$ cat config.mk
export PLATFORM = ihp-sg13g2
export DESIGN_NAME = ex_stage
export DESIGN_NICKNAME = d
export VERILOG_FILES = /design/src/rtl/pipe_pkg.sv /design/src/rtl/ex_stage_mul.sv /design/src/rtl/ex_stage.sv
export SDC_FILE = /design/constraint.sdc
export NUM_CORES = 1
export LEC_CHECK = 0
export BUFFER_PORTS_ARGS = -buffer_cell sg13g2_buf_2
export CELL_PAD_IN_SITES_DETAIL_PLACEMENT = 0
export CELL_PAD_IN_SITES_GLOBAL_PLACEMENT = 1
export CORE_AREA = 24 24 305 308
export CTS_BUF_LIST = sg13g2_buf_16
export CTS_CLUSTER_DIAMETER = 40
export CTS_CLUSTER_SIZE = 6
export DETAILED_ROUTE_END_ITERATION = 12
export DIE_AREA = 0 0 329 332
export GPL_TIMING_DRIVEN = 0
export PLACE_DENSITY = 0.84
export SYNTH_ARGS = -nofsm -noshare
export SYNTH_HDL_FRONTEND = slang
export SYNTH_HIERARCHICAL = 1
export SYNTH_SLANG_ARGS = --single-unit
$ cat constraint.sdc
create_clock -name clk -period 3.2 [get_ports clk]
set_input_delay 0.16 -clock clk [delete_from_list [all_inputs] [get_ports clk]]
set_output_delay 0.16 -clock clk [all_outputs]
set_load 0.02 [all_outputs]
$ cat src/rtl/pipe_pkg.sv
// Shared pipeline definitions: ALU opcodes, forwarding select codes, multiplier FSM states.
package pipe_pkg;

  localparam int XLEN = 32;

  localparam logic [3:0] ALU_ADD  = 4'd0;
  localparam logic [3:0] ALU_SUB  = 4'd1;
  localparam logic [3:0] ALU_AND  = 4'd2;
  localparam logic [3:0] ALU_OR   = 4'd3;
  localparam logic [3:0] ALU_XOR  = 4'd4;
  localparam logic [3:0] ALU_NOR  = 4'd5;
  localparam logic [3:0] ALU_SLT  = 4'd6;
  localparam logic [3:0] ALU_SLTU = 4'd7;
  localparam logic [3:0] ALU_SLL  = 4'd8;
  localparam logic [3:0] ALU_SRL  = 4'd9;
  localparam logic [3:0] ALU_SRA  = 4'd10;
  localparam logic [3:0] ALU_MUL  = 4'd12;

  localparam logic [1:0] FWD_IDEX  = 2'b00;
  localparam logic [1:0] FWD_EXMEM = 2'b10;
  localparam logic [1:0] FWD_MEMWB = 2'b01;

  typedef enum logic [1:0] {
    IDLE = 2'd0,
    RUN  = 2'd1,
    DONE = 2'd2
  } mul_state_e;

  typedef struct packed {
    logic regwrite;
    logic memread;
    logic memwrite;
    logic memtoreg;
  } ctrl_t;

endpackage

$ cat src/rtl/ex_stage_mul.sv
// Iterative shift-add multiplier: latches operands on start, one step per cycle while busy.
module mul_iter
  import pipe_pkg::*;
#(
  parameter int XLEN      = 32,
  parameter int MUL_ITERS = 32,
  parameter int CW        = $clog2(MUL_ITERS)
) (
  input  logic            clk,
  input  logic            rst_n,
  input  logic            start,
  input  logic            busy,
  input  logic [XLEN-1:0] op_a,
  input  logic [XLEN-1:0] op_b,
  output logic            done,
  output logic [XLEN-1:0] product
);

  logic [XLEN-1:0] mcand, mplier, acc;
  logic [CW-1:0]   count;

  always_ff @(posedge clk or negedge rst_n) begin
    if (!rst_n) begin
      mcand  <= '0;
      mplier <= '0;
      acc    <= '0;
      count  <= '0;
    end else if (start) begin
      mcand  <= op_a;
      mplier <= op_b;
      acc    <= '0;
      count  <= '0;
    end else if (busy) begin
      // only the low XLEN bits of the product are kept, so the multiplicand simply shifts out
      if (mplier[0]) acc <= acc + mcand;
      mcand  <= mcand << 1;
      mplier <= mplier >> 1;
      count  <= count + 1'b1;
    end
  end

  assign done    = busy && (count == CW'(MUL_ITERS - 1));
  assign product = acc;

endmodule

$ cat src/rtl/ex_stage.sv
// Execute stage: operand forwarding, ALU, iterative multiply and the EX/MEM pipeline register.
module ex_stage
  import pipe_pkg::*;
#(
  parameter int XLEN      = 32,
  parameter int MUL_ITERS = 32
) (
  input  logic            clk,
  input  logic            rst_n,
  input  logic [1:0]      forward_a,
  input  logic [1:0]      forward_b,
  input  logic            id_ex_valid,
  input  logic [XLEN-1:0] id_ex_rs_data,
  input  logic [XLEN-1:0] id_ex_rt_data,
  input  logic [XLEN-1:0] id_ex_imm,
  input  logic            id_ex_alusrc,
  input  logic [3:0]      id_ex_aluop,
  input  logic [4:0]      id_ex_write_addr,
  input  logic            id_ex_regwrite,
  input  logic            id_ex_memread,
  input  logic            id_ex_memwrite,
  input  logic            id_ex_memtoreg,
  input  logic [XLEN-1:0] mem_wb_write_data,
  input  logic            mem_stall,
  input  logic            flush,
  output logic            stall_out,
  output logic            ex_mem_valid,
  output logic [XLEN-1:0] ex_mem_alu_result,
  output logic [XLEN-1:0] ex_mem_store_data,
  output logic [4:0]      ex_mem_write_addr,
  output logic            ex_mem_regwrite,
  output logic            ex_mem_memread,
  output logic            ex_mem_memwrite,
  output logic            ex_mem_memtoreg
);

  logic [XLEN-1:0] opa, opb_fwd, opb, alu_res, mul_prod;
  logic [4:0]      shamt;
  logic            is_mul, mul_start, mul_done, stall;
  mul_state_e      state, state_nx;
  ctrl_t           id_ctrl, nx_ctrl;
  logic            nx_valid, ld;
  logic [XLEN-1:0] nx_result, nx_store;
  logic [4:0]      nx_addr;

  assign id_ctrl = '{regwrite: id_ex_regwrite, memread: id_ex_memread,
                     memwrite: id_ex_memwrite, memtoreg: id_ex_memtoreg};

  always_comb begin
    case (forward_a)
      FWD_EXMEM: opa = ex_mem_alu_result;
      FWD_MEMWB: opa = mem_wb_write_data;
      default:   opa = id_ex_rs_data;
    endcase
    case (forward_b)
      FWD_EXMEM: opb_fwd = ex_mem_alu_result;
      FWD_MEMWB: opb_fwd = mem_wb_write_data;
      default:   opb_fwd = id_ex_rt_data;
    endcase
  end

  assign opb   = id_ex_alusrc ? id_ex_imm : opb_fwd;
  assign shamt = opb[4:0];

  // MUL is produced by the multiplier, so the ALU treats its code like any unused one
  always_comb begin
    alu_res = '0;
    case (id_ex_aluop)
      ALU_ADD:  alu_res = opa + opb;
      ALU_SUB:  alu_res = opa - opb;
      ALU_AND:  alu_res = opa & opb;
      ALU_OR:   alu_res = opa | opb;
      ALU_XOR:  alu_res = opa ^ opb;
      ALU_NOR:  alu_res = ~(opa | opb);
      ALU_SLT:  alu_res = {{(XLEN-1){1'b0}}, $signed(opa) < $signed(opb)};
      ALU_SLTU: alu_res = {{(XLEN-1){1'b0}}, opa < opb};
      ALU_SLL:  alu_res = opa << shamt;
      ALU_SRL:  alu_res = opa >> shamt;
      ALU_SRA:  alu_res = $signed(opa) >>> shamt;
      default:  alu_res = '0;
    endcase
  end

  assign is_mul = id_ex_valid && (id_ex_aluop == ALU_MUL);

  always_ff @(posedge clk or negedge rst_n) begin
    if (!rst_n) state <= IDLE;
    else        state <= state_nx;
  end

  always_comb begin
    state_nx  = state;
    stall     = 1'b0;
    mul_start = 1'b0;
    case (state)
      IDLE: begin
        stall = mem_stall || (is_mul && !flush);
        if (is_mul && !mem_stall && !flush) begin
          mul_start = 1'b1;
          state_nx  = RUN;
        end
      end
      RUN: begin
        stall = 1'b1;
        if (mul_done) state_nx = DONE;
      end
      DONE: begin
        stall = mem_stall;
        if (!mem_stall) state_nx = IDLE;
      end
      default: state_nx = IDLE;
    endcase
    if (flush) state_nx = IDLE;
  end

  // held low through reset even if ID/EX still presents a MUL
  assign stall_out = rst_n && stall;

  mul_iter #(.XLEN(XLEN), .MUL_ITERS(MUL_ITERS)) u_mul (
    .clk     (clk),
    .rst_n   (rst_n),
    .start   (mul_start),
    .busy    (state == RUN),
    .op_a    (opa),
    .op_b    (opb),
    .done    (mul_done),
    .product (mul_prod)
  );

  // next EX/MEM contents; default is a bubble
  always_comb begin
    ld        = flush || !mem_stall;
    nx_valid  = 1'b0;
    nx_ctrl   = '0;
    nx_result = '0;
    nx_store  = '0;
    nx_addr   = '0;
    if (!flush) begin
      case (state)
        IDLE: if (!mul_start) begin
          nx_valid  = id_ex_valid;
          nx_ctrl   = id_ctrl;
          nx_result = alu_res;
          nx_store  = opb_fwd;
          nx_addr   = id_ex_write_addr;
        end
        DONE: begin
          nx_valid  = id_ex_valid;
          nx_ctrl   = id_ctrl;
          nx_result = mul_prod;
          nx_store  = opb_fwd;
          nx_addr   = id_ex_write_addr;
        end
        default: ;
      endcase
    end
  end

  always_ff @(posedge clk or negedge rst_n) begin
    if (!rst_n) begin
      ex_mem_valid      <= 1'b0;
      ex_mem_alu_result <= '0;
      ex_mem_store_data <= '0;
      ex_mem_write_addr <= '0;
      ex_mem_regwrite   <= 1'b0;
      ex_mem_memread    <= 1'b0;
      ex_mem_memwrite   <= 1'b0;
      ex_mem_memtoreg   <= 1'b0;
    end else if (ld) begin
      ex_mem_valid      <= nx_valid;
      ex_mem_alu_result <= nx_result;
      ex_mem_store_data <= nx_store;
      ex_mem_write_addr <= nx_addr;
      ex_mem_regwrite   <= nx_ctrl.regwrite;
      ex_mem_memread    <= nx_ctrl.memread;
      ex_mem_memwrite   <= nx_ctrl.memwrite;
      ex_mem_memtoreg   <= nx_ctrl.memtoreg;
    end
  end

endmodule

# Word-level counts from Yosys, hierarchy flattened
# Index checks and enable logic that the tools add are counted.
[totals]
reg_bits = 177
latch_bits = 0
ram_bits = 0
romBits = 0
input_bits = 151
out_inout_bits = 75
elab_cells = 99
n_memories = 0
[op_classes]
n_addsub = 4
mul = 0
div_mod_pow = 0
order_cmp = 2
n_eq_ne = 21
shift = 3
mux = 36
n_bitwise = 4
n_reduce_logical = 16
[op_table]
columns = ["op", "count"]
rows = [
  ["32-bit two-way mux", 12],
  ["32-bit one-hot mux with 11 select lines", 1],
  ["32-bit one-hot mux with 2 select lines", 4],
  ["32-bit adder", 2],
  ["32-bit less-than comparator", 2],
  ["32-bit bitwise AND", 1],
  ["32-bit NOT", 1],
  ["32-bit bitwise OR", 1],
  ["32-bit by 5-bit left shift with 32-bit output", 1],
  ["32-bit by 5-bit >> shifter with 32-bit output", 1],
  ["32-bit by 5-bit >>> shifter with 32-bit output", 1],
  ["32-bit subtractor", 1],
  ["32-bit XOR", 1],
  ["5-bit two-way mux", 4],
  ["4-bit by 3-bit == test with 1-bit output (second input constant)", 4],
  ["4-bit == test (second input constant)", 4],
  ["5-bit one-hot mux with 2 select lines", 1],
  ["3-bit inequality test (second input constant)", 3],
  ["4-bit by 2-bit == test with 1-bit output (second input constant)", 2],
  ["2-bit two-way mux", 4],
  ["4-bit two-way mux", 2],
  ["4-bit one-hot mux with 2 select lines", 1],
  ["2-bit by 1-bit == test with 1-bit output (second input constant)", 3],
  ["2-bit == test (second input constant)", 3],
  ["15 further kinds", 26],
]

# Logic depth before layout (Yosys ltp)
# Gate-level depths: netlist (run 1).
[depth]
word_depth = 9
depth_mapped = 27
mapped_depth_nobuf = 20

# Cells and area by module
# The synthesis (run 1) kept the hierarchy.
[modules_own_cells]
columns = ["mod", "n_inst", "cells_per_inst", "area_per_inst_um2", "seq_area_each_um2"]
rows = [
  ["ex_stage", 1, 2248, 24844.0, 3723.1],
  ["mul_iter", 1, 820, 11860.6, 4947.9],
]

# Worst setup path after synthesis (run 1)
# OpenSTA, ideal clock, no wires.
[synth_timing]
path_kind = "input -> register"
from = "in forward_b[1]"
to = "reg ex_mem_alu_result[29]"
setup_ns = 0.138
arrival_ns = 2.809
required_time_ns = 3.062
slack_ns = 0.253
stages = 26
n_path_buf = 8
path_cell_list = "buf_8 or2_1 buf_4 o21ai_1 or2_1 buf_8 o21ai_1 a221oi_1 buf_4 a221oi_1 or3_1 buf_4 o21ai_1 buf_2 nand3_1 a22oi_1 buf_4 a21o_2 and2_1 buf_8 a221oi_1 a221oi_1 nand2b_2 mux2_1 a21o_1 a221oi_1"
[synth_via]
elab_chain_cells = 9
[synth_rtl]
columns = ["element", "line", "rtl"]
rows = [
  ["start: declaration", "ex_stage.sv:11", "input logic [1:0] forward_b,"],
  ["2-bit by 1-bit == test with 1-bit output / 2-bit == test (equally long branches)", "ex_stage.sv:55", "case (forward_b)"],
  ["32-bit one-hot mux with 2 select lines *", "ex_stage.sv:55", ""],
  ["32-bit two-way mux *", "ex_stage.sv:62", "assign opb = id_ex_alusrc ? id_ex_imm : opb_fwd;"],
  ["branches (longest 2 deep; another with 32-bit subtractor)", "--", ""],
  ["32-bit one-hot mux with 11 select lines *", "ex_stage.sv:68", "case (id_ex_aluop)"],
  ["32-bit two-way mux *", "ex_stage.sv:140", "IDLE: if (!mul_start) begin"],
  ["32-bit one-hot mux with 2 select lines *", "ex_stage.sv:139", "case (state)"],
  ["32-bit two-way mux *", "ex_stage.sv:138", "if (!flush) begin"],
  ["end signal: assignment", "ex_stage.sv:171", "ex_mem_alu_result <= nx_result;"],
  ["end: declaration", "ex_stage.sv:28", "output logic [XLEN-1:0] ex_mem_alu_result,"],
]
# Every way passes the cells marked *.
# A chain may end at the register's enable or synchronous reset.

# Worst setup path after layout (run 1)
[layout_timing]
from = "in forward_b[0]"
to = "reg ex_mem_alu_result[29]"
[layout_lines]
columns = ["element", "line", "rtl"]
rows = [
  ["2-bit by 1-bit == test with 1-bit output / 2-bit == test (equally long branches)", "ex_stage.sv:55", ""],
  ["32-bit one-hot mux with 2 select lines *", "ex_stage.sv:55", ""],
  ["32-bit two-way mux *", "ex_stage.sv:62", ""],
  ["via opb[22]", "ex_stage.sv:37", "logic [XLEN-1:0] opa, opb_fwd, opb, alu_res, mul_prod;"],
  ["32-bit subtractor / 32-bit adder (equally long branches)", "ex_stage.sv:70, ex_stage.sv:69", ""],
  ["32-bit one-hot mux with 11 select lines *", "ex_stage.sv:68", ""],
  ["32-bit two-way mux *", "ex_stage.sv:140", ""],
  ["32-bit one-hot mux with 2 select lines *", "ex_stage.sv:139", ""],
  ["32-bit two-way mux *", "ex_stage.sv:138", ""],
]
# Mark *: on every way through the listed nets, which the timed path passes. The rest lies on a longest branch.

==> impl_metrics.ini, run 1 <==
[run_status]
status = complete, but fails checks
violations = fanout limit, setup timing

[clock_tree]
clock-sinks = 177
clk_path_buf_depth = 3
cts_buffers = 49
cts.htree.levels = 5
path_clk_slew_ps = 20
root_buffer = buf_16
clk_latency_ps = 310
cts_tree = done

[power]
clockPowerShare_pct = 25.6
p_leak_nw = 2360
ir_worst_vdd_mv = 8.15
power_density_nw_per_um2 = 274
seq_power_share_pct = 34.2
p_switching_mw = 4.20
p_int_mw = 8.10
power_frac_comb_pct = 40.2
swShare_pct = 34.1

[global_route]
grt_pass1_vias = 24500
antenna_found_initial = 0
grt_pass1_wl_mm = 195
grt_use_total_pct = 16.0
overflow = 0
grt_max_degree = 17

[placed_design]
placed_cells_incl_taps = 3531
pre_cts_ws_ps = -1950
dp_hpwl_mm = 116
port_buffers = 215
post_dp_cell_area_um2 = 40500
gp_congestion = 0.654

[floorplan]
die_w_um = 329
die_h_um = 332
core_um2 = 78500
rows = 74
start_util_pct = 46.7
taps = 0
die_area_um2 = 109000
ioPinCount = 226

[critical_path]
crit_path_end_kind = flip-flop
cp.arrival_ps = 3430
crit_required_ps = 3360
start_kind = primary input
crit_path_frequent_cell = buf_8
critical_path_class = primary input to flip-flop
worstPathMaxFanout = 8
slowest_delay_ps = 230
crit_slowest_cell = or4_1

[timing]
finalSetupViolCount = 3
fanout_violations = 1
slew_headroom_pct = 66.3
period_minus_slack_ps = 3270
max_freq_ghz = 0.306
tightest_slew_ps = 845
period_share_pct = 102
worst_slack_ps = -68.0
hold_viol = 0
finalClockSkew_ps = 6.64
rsz0062_at_grt = yes
hold-worst-slack_ps = 121
slew_violations = 0

[detailed_routing]
wl_metal2_mm = 56.4
drt_wl_total_mm = 140
drtIter0Drc = 2630
drtPass1Iterations = 7
wl_metal3_mm = 61.2
wl_metal4_mm = 20.2
drc = 0
wire_per_inst_um = 37.5
drtAntennaViolNets = 0
viasPerCell = 7.10
vias = 26500

[logic_synthesis]
yosys_warnings = 4
synth_area_leaders = dfrbpq_1, o21ai_1, mux2_1
avgSynthCellArea_um2 = 12.0
synth_top_cell_area_share_pct = 23.6
ys_ff_latch = 177
yosysUniqueCellTypes = 43
synth_nets = 3219
synthCells = 3068
synth.most_common_cell = o21ai_1
synth_seq_area_share_pct = 23.6
ys_top_cells_by_count = o21ai_1, nand2_1, nor2_1
syn_area_um2 = 36700
synth-main-ff-cell = dfrbpq_1
synth.largest_area_cell = dfrbpq_1

[final_layout]
num_antenna_cells = 0
final_cells = 3728
drive_above_1_share_pct = 16.2
fillCellCount = 4629
fin_nets = 3866
syn_to_final_growth_pct = 22.3
multiInputGateArea_um2 = 24300
seq_area_um2 = 8680
finalInstanceArea_um2 = 44900

[run]
drv_cap = 0

[worst_hold_path]
min_path_type = primary input to flip-flop
==> what timing repair did <==
action	CTS	global route
setup buffers	78	60
gates resized for setup	163	87
setup endpoints to repair	41	32
endpoints found under the hold margin	10	0
hold buffers	10	0
pin swaps	42	78
==> metal layers <==
metal   GRT usage (%)  up-vias  share of wire (%)
Metal1              -    12000                  -
Metal2           35.0    12300                 40
Metal3           25.4     1992                 44
Metal4           4.56      194                 14
Metal5          0.349        -                1.3
==> critical path, delay by kind of cell <==
kind / cells / cell delay [ps]
AO/OA/AOI/OAI: 9 / 1030
multiplexers: 3 / 400
buffers and inverters: 14 / 1220
AND/OR/NAND/NOR: 5 / 620
==> metrics by stage <==
stage / util, % / total power, mW / setup TNS (ps)
after floorplan: - / 7.33 / 0
after detailed placement: 51.5 / 8.75 / -66370
after CTS: 56.2 / 12.1 / 0
after global routing: 57.1 / 12.8 / -1460
after global placement: 49.2 / 8.52 / -2170
final: 57.1 / 12.3 / -143
==> cell families after synthesis <==
| logic type | share of synthesized area, % |
|---|---|
| AOI/OAI and AO/OA | 26.5 |
| xor gates and xnor gates | 3.88 |
| buffers and inverters | 11.0 |
| DFF | 23.6 |
| muxes | 8.66 |
| and+or+nand+nor | 26.4 |
==> power by group through the flow <==
stage          Sequential [mW]  Clock (mW)  Combinational, mW
6_report                  4.21        3.15               4.94
5_1_grt                   4.26        3.26               5.30
4_1_cts                   4.20        3.16               4.69
3_5_place_dp              4.22           0               4.53
3_3_place_gp              4.23           0               4.29
2_1_floorplan             4.03           0               3.30
==> cells in the final DEF, fill, tap and decap left out, types with 9 or more instances in the layout <==
cell type / instances
buf_1: 492
or2_1: 29
nor3_1: 52
nand3b_1: 9
a21o_1: 56
and2_1: 64
nor4_1: 9
a221oi_1: 66
nand2_2: 9
a21oi_1: 273
nand3_1: 77
buf_16: 55
xor2_1: 28
a21oi_2: 37
buf_4: 50
nor2_2: 16
inv_4: 12
nor2_1: 308
nand2_1: 354
a22oi_1: 116
dfrbpq_1: 173
and3_1: 14
xnor2_1: 70
or3_1: 10
nor2b_1: 71
buf_2: 327
buf_8: 44
mux2_1: 169
nand4_1: 24
nor3_2: 10
inv_1: 128
o21ai_1: 426
inv_2: 15
dlygate4sd3_1: 10
nand2b_1: 88
==> sequential cells by signal (all words and copies together) (netlist names) <==
signal and cells:
state 2, ex_mem_regwrite 1, ex_mem_store_data 32, ex_mem_valid 1
ex_mem_alu_result 32, u_mul/mcand 32, ex_mem_memread 1, ex_mem_memtoreg 1
u_mul/product 32, u_mul/count 5, ex_mem_memwrite 1, u_mul/mplier 32
ex_mem_write_addr 5
==> worst paths after layout <==
| kind | from | end | slack, ps | cells after the start |
|---|---|---|---|---|
| max | forward_b[0] | ex_mem_alu_result[29]$_DFFE_PN0P_ | -70 | 31 |
| min | flush | state[1]$_DFFE_PN0P_ | 120 | 3 |
| max reg2reg | ex_mem_alu_result[1]$_DFFE_PN0P_ | ex_mem_alu_result[30]$_DFFE_PN0P_ | -20 | 24 |
| min reg2reg | ex_mem_store_data[17]$_DFFE_PN0P_ | ex_mem_store_data[17]$_DFFE_PN0P_ | 310 | 2 |
| max in group asynchronous | rst_n | ex_mem_write_addr[1]$_DFFE_PN0P_ | 1750 | 6 |
| min in group asynchronous | rst_n | ex_mem_alu_result[0]$_DFFE_PN0P_ | 600 | 3 |
==> layout make-up <==
type / instances / area share [%]
Sequential cell: 177 / 19.3
Inverter: 141 / 1.94
Clock inverter: 15 / 0.182
Clock buffer: 49 / 4.95
Multi-Input combinational cell: 2417 / 54.1
Timing Repair Buffer: 608 / 12.3
Buffer: 321 / 7.17
(Power assumes the default switching activity.)
==> run 2, diff against run 1 <==
--- a/config.mk
+++ b/config.mk
@@ -6,16 +6,14 @@
 export NUM_CORES = 1
 export LEC_CHECK = 0
 export BUFFER_PORTS_ARGS = -buffer_cell sg13g2_buf_2
-export CELL_PAD_IN_SITES_DETAIL_PLACEMENT = 0
-export CELL_PAD_IN_SITES_GLOBAL_PLACEMENT = 1
-export CORE_AREA = 24 24 305 308
+export CORE_AREA = 18 18 322 325
 export CTS_BUF_LIST = sg13g2_buf_16
 export CTS_CLUSTER_DIAMETER = 40
 export CTS_CLUSTER_SIZE = 6
 export DETAILED_ROUTE_END_ITERATION = 12
-export DIE_AREA = 0 0 329 332
+export DIE_AREA = 0 0 340 343
 export GPL_TIMING_DRIVEN = 0
-export PLACE_DENSITY = 0.84
+export PLACE_DENSITY = 0.58
 export SYNTH_ARGS = -nofsm -noshare
 export SYNTH_HDL_FRONTEND = slang
 export SYNTH_HIERARCHICAL = 1
==> run 2 against run 1 <==
The run still ends with fanout limit, setup timing unresolved. Sequential power is 1% lower. Routed wire length rose by 1.6%. Global-route usage decreased by 0.70 points. Final cell count rose by 1.3%. Count of clock-buffer cells in the layout unchanged. Die area grew 6.8%. Critical path type unchanged.
==> impl_metrics.ini, run 2 (synthesis gave the netlist of run 1 again) <==
[run_status]
status = complete, but fails checks
violations = fanout limit, setup timing

[final_layout]
final_common_cell = buf_1
drive_above_1_share_pct = 16.7
multiInputGateArea_um2 = 24400
syn_to_final_growth_pct = 23.9
seq_area_um2 = 8680
fillCellCount = 5662
fin_nets = 3913
final_cell_mix = buf_1, o21ai_1, nand2_1
num_antenna_cells = 0

[critical_path]
r2r-start = ex_mem_alu_result[5]$_DFFE_PN0P_
slowest_delay_ps = 200
critical_path_class = primary input to flip-flop
start_kind = primary input
crit_slowest_cell = buf_1
crit_required_ps = 3410
crit_buf_inv = 12
path_delay_family = buffers and inverters
crit_path_frequent_cell = buf_2
crit_path_end_kind = flip-flop
worstPathMaxFanout = 8
startpoint = forward_b[1]
cp.arrival_ps = 3520

[floorplan]
die_area_um2 = 117000
die_w_um = 340
start_util_pct = 40.0
core_um2 = 91700
rows = 80
ioPinCount = 226
die_h_um = 343
taps = 0

[power]
p_int_mw = 8.14
p_switching_mw = 4.20
power_frac_comb_pct = 40.7
clockPowerShare_pct = 25.7
p_leak_nw = 3150
swShare_pct = 34.0
ir_worst_vdd_mv = 7.85
seq_power_share_pct = 33.6
power_density_nw_per_um2 = 271
finalPower_mw = 12.3

[clock_tree]
cts_tree = done
cts_buffers = 49
root_buffer = buf_16
clk_path_buf_depth = 3
path_clk_slew_ps = 20
clk_latency_ps = 330
clock-sinks = 177
cts.htree.levels = 5

[timing]
finalClockSkew_ps = 24.4
period_minus_slack_ps = 3320
max_freq_ghz = 0.302
rsz0062_at_grt = yes
period_share_pct = 104
tightest_slew_ps = 827
slew_headroom_pct = 67.0
finalSetupViolCount = 8
slew_violations = 0
hold_viol = 0
fanout_violations = 1
worst_slack_ps = -116
tns_ps = -583

[detailed_routing]
vias = 26200
wire_per_inst_um = 37.6
drtAntennaViolNets = 0
drtPass1Iterations = 5
viasPerCell = 6.94
drt_wl_total_mm = 142
wl_metal3_mm = 63.2
wl_metal4_mm = 18.8
drtIter0Drc = 2462
drc = 0
wl_metal2_mm = 58.1

[global_route]
grt_pass1_wl_mm = 199
antenna_found_initial = 0
overflow = 0
grt_pass1_vias = 25000
grt_max_degree = 17
grt_use_total_pct = 15.3

[worst_hold_path]
min_path_type = primary input to flip-flop
min_from = forward_b[1]

[placed_design]
port_buffers = 215
gp_congestion = 0.686
pre_cts_ws_ps = -2010
dp_hpwl_mm = 117

[run]
drv_cap = 0
run 2: per-layer routing:
| metal | GRT usage, % | vias to the layer above | part of all wire, % |
|---|---|---|---|
| Metal1 | - | 12100 | - |
| Metal2 | 33.1 | 12200 | 41 |
| Metal3 | 24.8 | 1740 | 45 |
| Metal4 | 4.27 | 162 | 13 |
| Metal5 | 0.334 | - | 1.2 |
run 2: repair_timing:
item,4_1_cts,5_1_grt
endpoints found under the setup margin,42,32
endpoints found under the hold margin,10,0
setup buffers,75,119
hold buffers,10,0
resized for setup,164,134
pin swaps,47,92
run 2: power groups by stage:
stage | clock (mW) | sequential, mW | combinational (mW)
after global routing | 3.33 | 4.20 | 5.41
after floorplan | 0 | 4.03 | 3.30
after detailed placement | 0 | 4.17 | 4.56
after CTS | 3.19 | 4.15 | 4.72
after global placement | 0 | 4.17 | 4.34
final | 3.17 | 4.15 | 5.03
run 2: cell type report:
class	count	area share, %
Sequential cell	177	19.1
Clock buffer	49	4.89
Multi-Input combinational cell	2417	53.6
Inverter	141	1.97
Timing Repair Buffer	655	13.0
Buffer	321	7.24
Clock inverter	15	0.180
run 2: stage by stage:
step,instances,hold slack [ps],utilization [%],area (um2)
finish,3775,184,49.6,45500
global placement,3283,304,42.1,38700
CTS,3668,104,48.0,44000
global route,3775,50.6,49.6,45500
detailed placement,3529,304,44.1,40400
floorplan,3068,257,-,36700
run 2: final timing paths:
kind / endpoint / slack (ps) / depth (start not counted)
worst max register to register: ex_mem_alu_result[0]$_DFFE_PN0P_ / -50 / 24
worst min-delay path: ex_mem_store_data[13]$_DFFE_PN0P_ / 180 / 4
min in group asynchronous: u_mul/product[24]$_DFFE_PN0P_ / 580 / 3
worst min register to register: ex_mem_write_addr[4]$_DFFE_PN0P_ / 310 / 2
max in group asynchronous: ex_mem_store_data[11]$_DFFE_PN0P_ / 1540 / 7
worst max-delay path: ex_mem_alu_result[31]$_DFFE_PN0P_ / -120 / 26
run 2: tightest hold or removal path, delay by kind of cell:
family,cells,cell delay (ps)
AO/OA/AOI/OAI,1,60
buffers and inverters,2,90
multiplexers,1,120
==> run 3, diff against run 2 <==
--- a/config.mk
+++ b/config.mk
@@ -6,15 +6,13 @@
 export NUM_CORES = 1
 export LEC_CHECK = 0
 export BUFFER_PORTS_ARGS = -buffer_cell sg13g2_buf_2
-export CORE_AREA = 18 18 322 325
+export CORE_AREA = 18 18 319 322
 export CTS_BUF_LIST = sg13g2_buf_16
 export CTS_CLUSTER_DIAMETER = 40
 export CTS_CLUSTER_SIZE = 6
 export DETAILED_ROUTE_END_ITERATION = 12
-export DIE_AREA = 0 0 340 343
-export GPL_TIMING_DRIVEN = 0
+export DIE_AREA = 0 0 337 340
 export PLACE_DENSITY = 0.58
 export SYNTH_ARGS = -nofsm -noshare
 export SYNTH_HDL_FRONTEND = slang
-export SYNTH_HIERARCHICAL = 1
 export SYNTH_SLANG_ARGS = --single-unit
==> constraint.sdc (replaced) <==
create_clock -name clk -period 3.06 [get_ports clk]
set_input_delay 0.153 -clock clk [delete_from_list [all_inputs] [get_ports clk]]
set_output_delay 0.153 -clock clk [all_outputs]
set_load 0.02 [all_outputs]
==> run 3 against run 2 <==
Hold slack worse by 110 ps. Largest power group unchanged. Final cell count grew 0.26%. Count of clock-buffer cells in the layout unchanged. Clock skew is 6.6 ps lower. Critical path type is now flip-flop to flip-flop. Critical endpoint is now ex_mem_alu_result[16]$_DFFE_PN0P_. Utilization down 0.38 points. Cell area is 1.7% lower. Sequential share of layout area increased by 0.34 points. Power is 2.6% lower. The run still ends with fanout limit, setup timing unresolved.
==> impl_metrics.ini, run 3 <==
[floorplan]
core_um2 = 90900
die_h_um = 340
die_area_um2 = 115000
taps = 0
rows = 80
die_w_um = 337
start_util_pct = 39.5
ioPinCount = 226

[placed_design]
placed_cells_incl_taps = 3639
gp_congestion = 0.628
port_buffers = 225
dp_hpwl_mm = 104

[critical_path]
rrSetupSlack_ps = -200
startpoint = ex_mem_alu_result[12]$_DFFE_PN0P_
crit_path_frequent_cell = buf_1
slowest_delay_ps = 250
crit_required_ps = 3230
start_kind = flip-flop
r2r-start = ex_mem_alu_result[12]$_DFFE_PN0P_
crit_path_end = ex_mem_alu_result[16]$_DFFE_PN0P_
crit_slowest_cell = a221oi_1
crit_path_end_kind = flip-flop
critical_path_class = flip-flop to flip-flop
reg2reg_depth = 30
cp.arrival_ps = 3430
reg2reg_to = ex_mem_alu_result[16]$_DFFE_PN0P_
worstPathMaxFanout = 4

[final_layout]
final_common_cell = buf_1
final_util_pct = 49.2
final_cells = 3785
fin_nets = 3923
drive_above_1_share_pct = 13.4
fillCellCount = 5643
syn_to_final_growth_pct = 24.7
num_antenna_cells = 0
final_cell_mix = buf_1, o21ai_1, buf_2

[logic_synthesis]
yosys.area_share.simple_pct = 25.4
synth_top_cell_area_share_pct = 24.2
synth_comb_area_leader = compound AO/OA/AOI/OAI gates
synth_seq_area_share_pct = 24.2
synth.most_common_cell = o21ai_1
synth-main-ff-cell = dfrbpq_1
synth_compound_area_share_pct = 27.8
ys_ff_latch = 177
yosysUniqueCellTypes = 34
synth_area_leaders = dfrbpq_1, o21ai_1, mux2_1
synth_nets = 3171
ys_top_cells_by_count = o21ai_1, buf_1, nor2_1
yosys_warnings = 1
synth_xor_xnor_area_share_pct = 3.24
syn_area_um2 = 35900
synth.largest_area_cell = dfrbpq_1
synthCells = 3020
synthMuxAreaShare_pct = 9.42
avgSynthCellArea_um2 = 11.9

[timing]
period_share_pct = 107
finalSetupViolCount = 9
finalClockSkew_ps = 17.8
rsz0062_at_grt = yes
hold_viol = 0
tightest_slew_ps = 584
tns_ps = -1040
slew_headroom_pct = 76.7
worst_slack_ps = -204
fanout_violations = 1
slew_violations = 0
period_minus_slack_ps = 3260
max_freq_ghz = 0.306

[detailed_routing]
drtAntennaViolNets = 0
drc = 0
wire_per_inst_um = 32.7
drtPass1Iterations = 5
drt_wl_total_mm = 124
drtIter0Drc = 2163
viasPerCell = 6.71
vias = 25400

[clock_tree]
cts_tree = done
clock-sinks = 177
cts_buffers = 49
root_buffer = buf_16
path_clk_slew_ps = 20
clk_latency_ps = 310
clk_path_buf_depth = 3
cts.htree.levels = 5

[global_route]
grt_max_degree = 17
overflow = 0
grt_pass1_wl_mm = 179
antenna_found_initial = 0
grt_use_total_pct = 13.6
grt_pass1_vias = 23800

[power]
power_frac_comb_pct = 37.5
power_density_nw_per_um2 = 269
p_int_mw = 8.06
seq_power_share_pct = 35.3
p_leak_nw = 3110
p_switching_mw = 3.96
swShare_pct = 32.9
finalPower_mw = 12.0
ir_worst_vdd_mv = 29.0
clockPowerShare_pct = 27.3

[run_status]
violations = fanout limit, setup timing
status = complete, but fails checks

[worst_hold_path]
min_delay_path_depth = 3
min_path_type = primary input to flip-flop

[run]
drv_cap = 0
[run 3: cell count changes in the layout (fill, tap and decap cells not counted), moves of 24 or more]
cell      delta
nor2b_1     -42
nand2b_1    +37
buf_1      +168
a221oi_1    +24
a21o_1      +28
nand2_1     -51
buf_4       -33
[run 3: worst min-delay path by stage]
| stage | slack [ps] | startpoint | end |
|---|---|---|---|
| after CTS | 10 | id_ex_write_addr[2] | ex_mem_write_addr[2]$_DFFE_PN0P_ |
| after global routing | 7 | id_ex_valid | ex_mem_valid$_DFFE_PN0P_ |
| after global placement | 280 | u_mul.mplier[9]$_DFFE_PN0P_ | u_mul.mplier[9]$_DFFE_PN0P_ |
| after detailed placement | 280 | u_mul.mplier[8]$_DFFE_PN0P_ | u_mul.mplier[8]$_DFFE_PN0P_ |
| final | 80 | id_ex_valid | ex_mem_valid$_DFFE_PN0P_ |
| after floorplan | 250 | rst_n | ex_mem_alu_result[0]$_DFFE_PN0P_ |
[run 3: per-stage QoR]
step           hold slack [ps]  worst slack [ps]  cell area, um2
2_1_floorplan              250              32.1           35900
3_3_place_gp               276              -401           41000
3_5_place_dp               284              -519           41000
4_1_cts                   11.0              -142           43900
5_1_grt                   6.74              -426           44700
6_report                  77.6              -204           44700
[run 3: layout make-up]
type	count	area (um2)	share of cell area (%)
Timing Repair Buffer	1076	8980	20.1
Sequential cell	177	8690	19.4
Clock inverter	15	81.6	0.183
Inverter	116	631	1.41
Clock buffer	49	2220	4.97
Multi-Input combinational cell	2352	24100	53.9
[run 3: per-layer routing]
layer	GRT usage, %	vias up	wire (um)
Metal5	0.0750	-	474
Metal4	1.38	50	11100
Metal3	22.0	1452	54600
Metal2	31.8	11800	57800
Metal1	-	12100	-
[run 3: repair_timing]
| action | 4_1_cts | 5_1_grt |
|---|---|---|
| gates cloned | 0 | 0 |
| gates resized for setup | 36 | 89 |
| pin swaps | 38 | 94 |
| hold buffers | 6 | 4 |
| endpoints found under the hold margin | 6 | 4 |
| setup buffers | 36 | 80 |
| endpoints found under the setup margin | 23 | 36 |
[run 3: kinds of logic after synthesis]
family	after synthesis
AO/OA/AOI/OAI	987
XOR/XNOR	80
AND/OR/NAND/NOR	1100
flip-flops	177
buffers and inverters	491
multiplexers	185
[run 3: power groups by stage]
stage                     logic [mW]  registers, mW  clock network, mW
final                           4.51           4.24               3.28
after global routing            4.89           4.31               3.41
after CTS                       4.21           4.24               3.30
after detailed placement        4.12           4.25                  0
after global placement          4.03           4.24                  0
after floorplan                 2.97           4.02                  0
[run 3: critical path: cells and delay by family, from the launching register on]
| family | cells | cell delay (ps) |
|---|---|---|
| AO/OA/AOI/OAI | 9 | 1000 |
| XOR/XNOR | 1 | 120 |
| buffers and inverters | 13 | 910 |
| flip-flops | 1 | 190 |
| multiplexers | 2 | 230 |
| AND/OR/NAND/NOR | 5 | 670 |
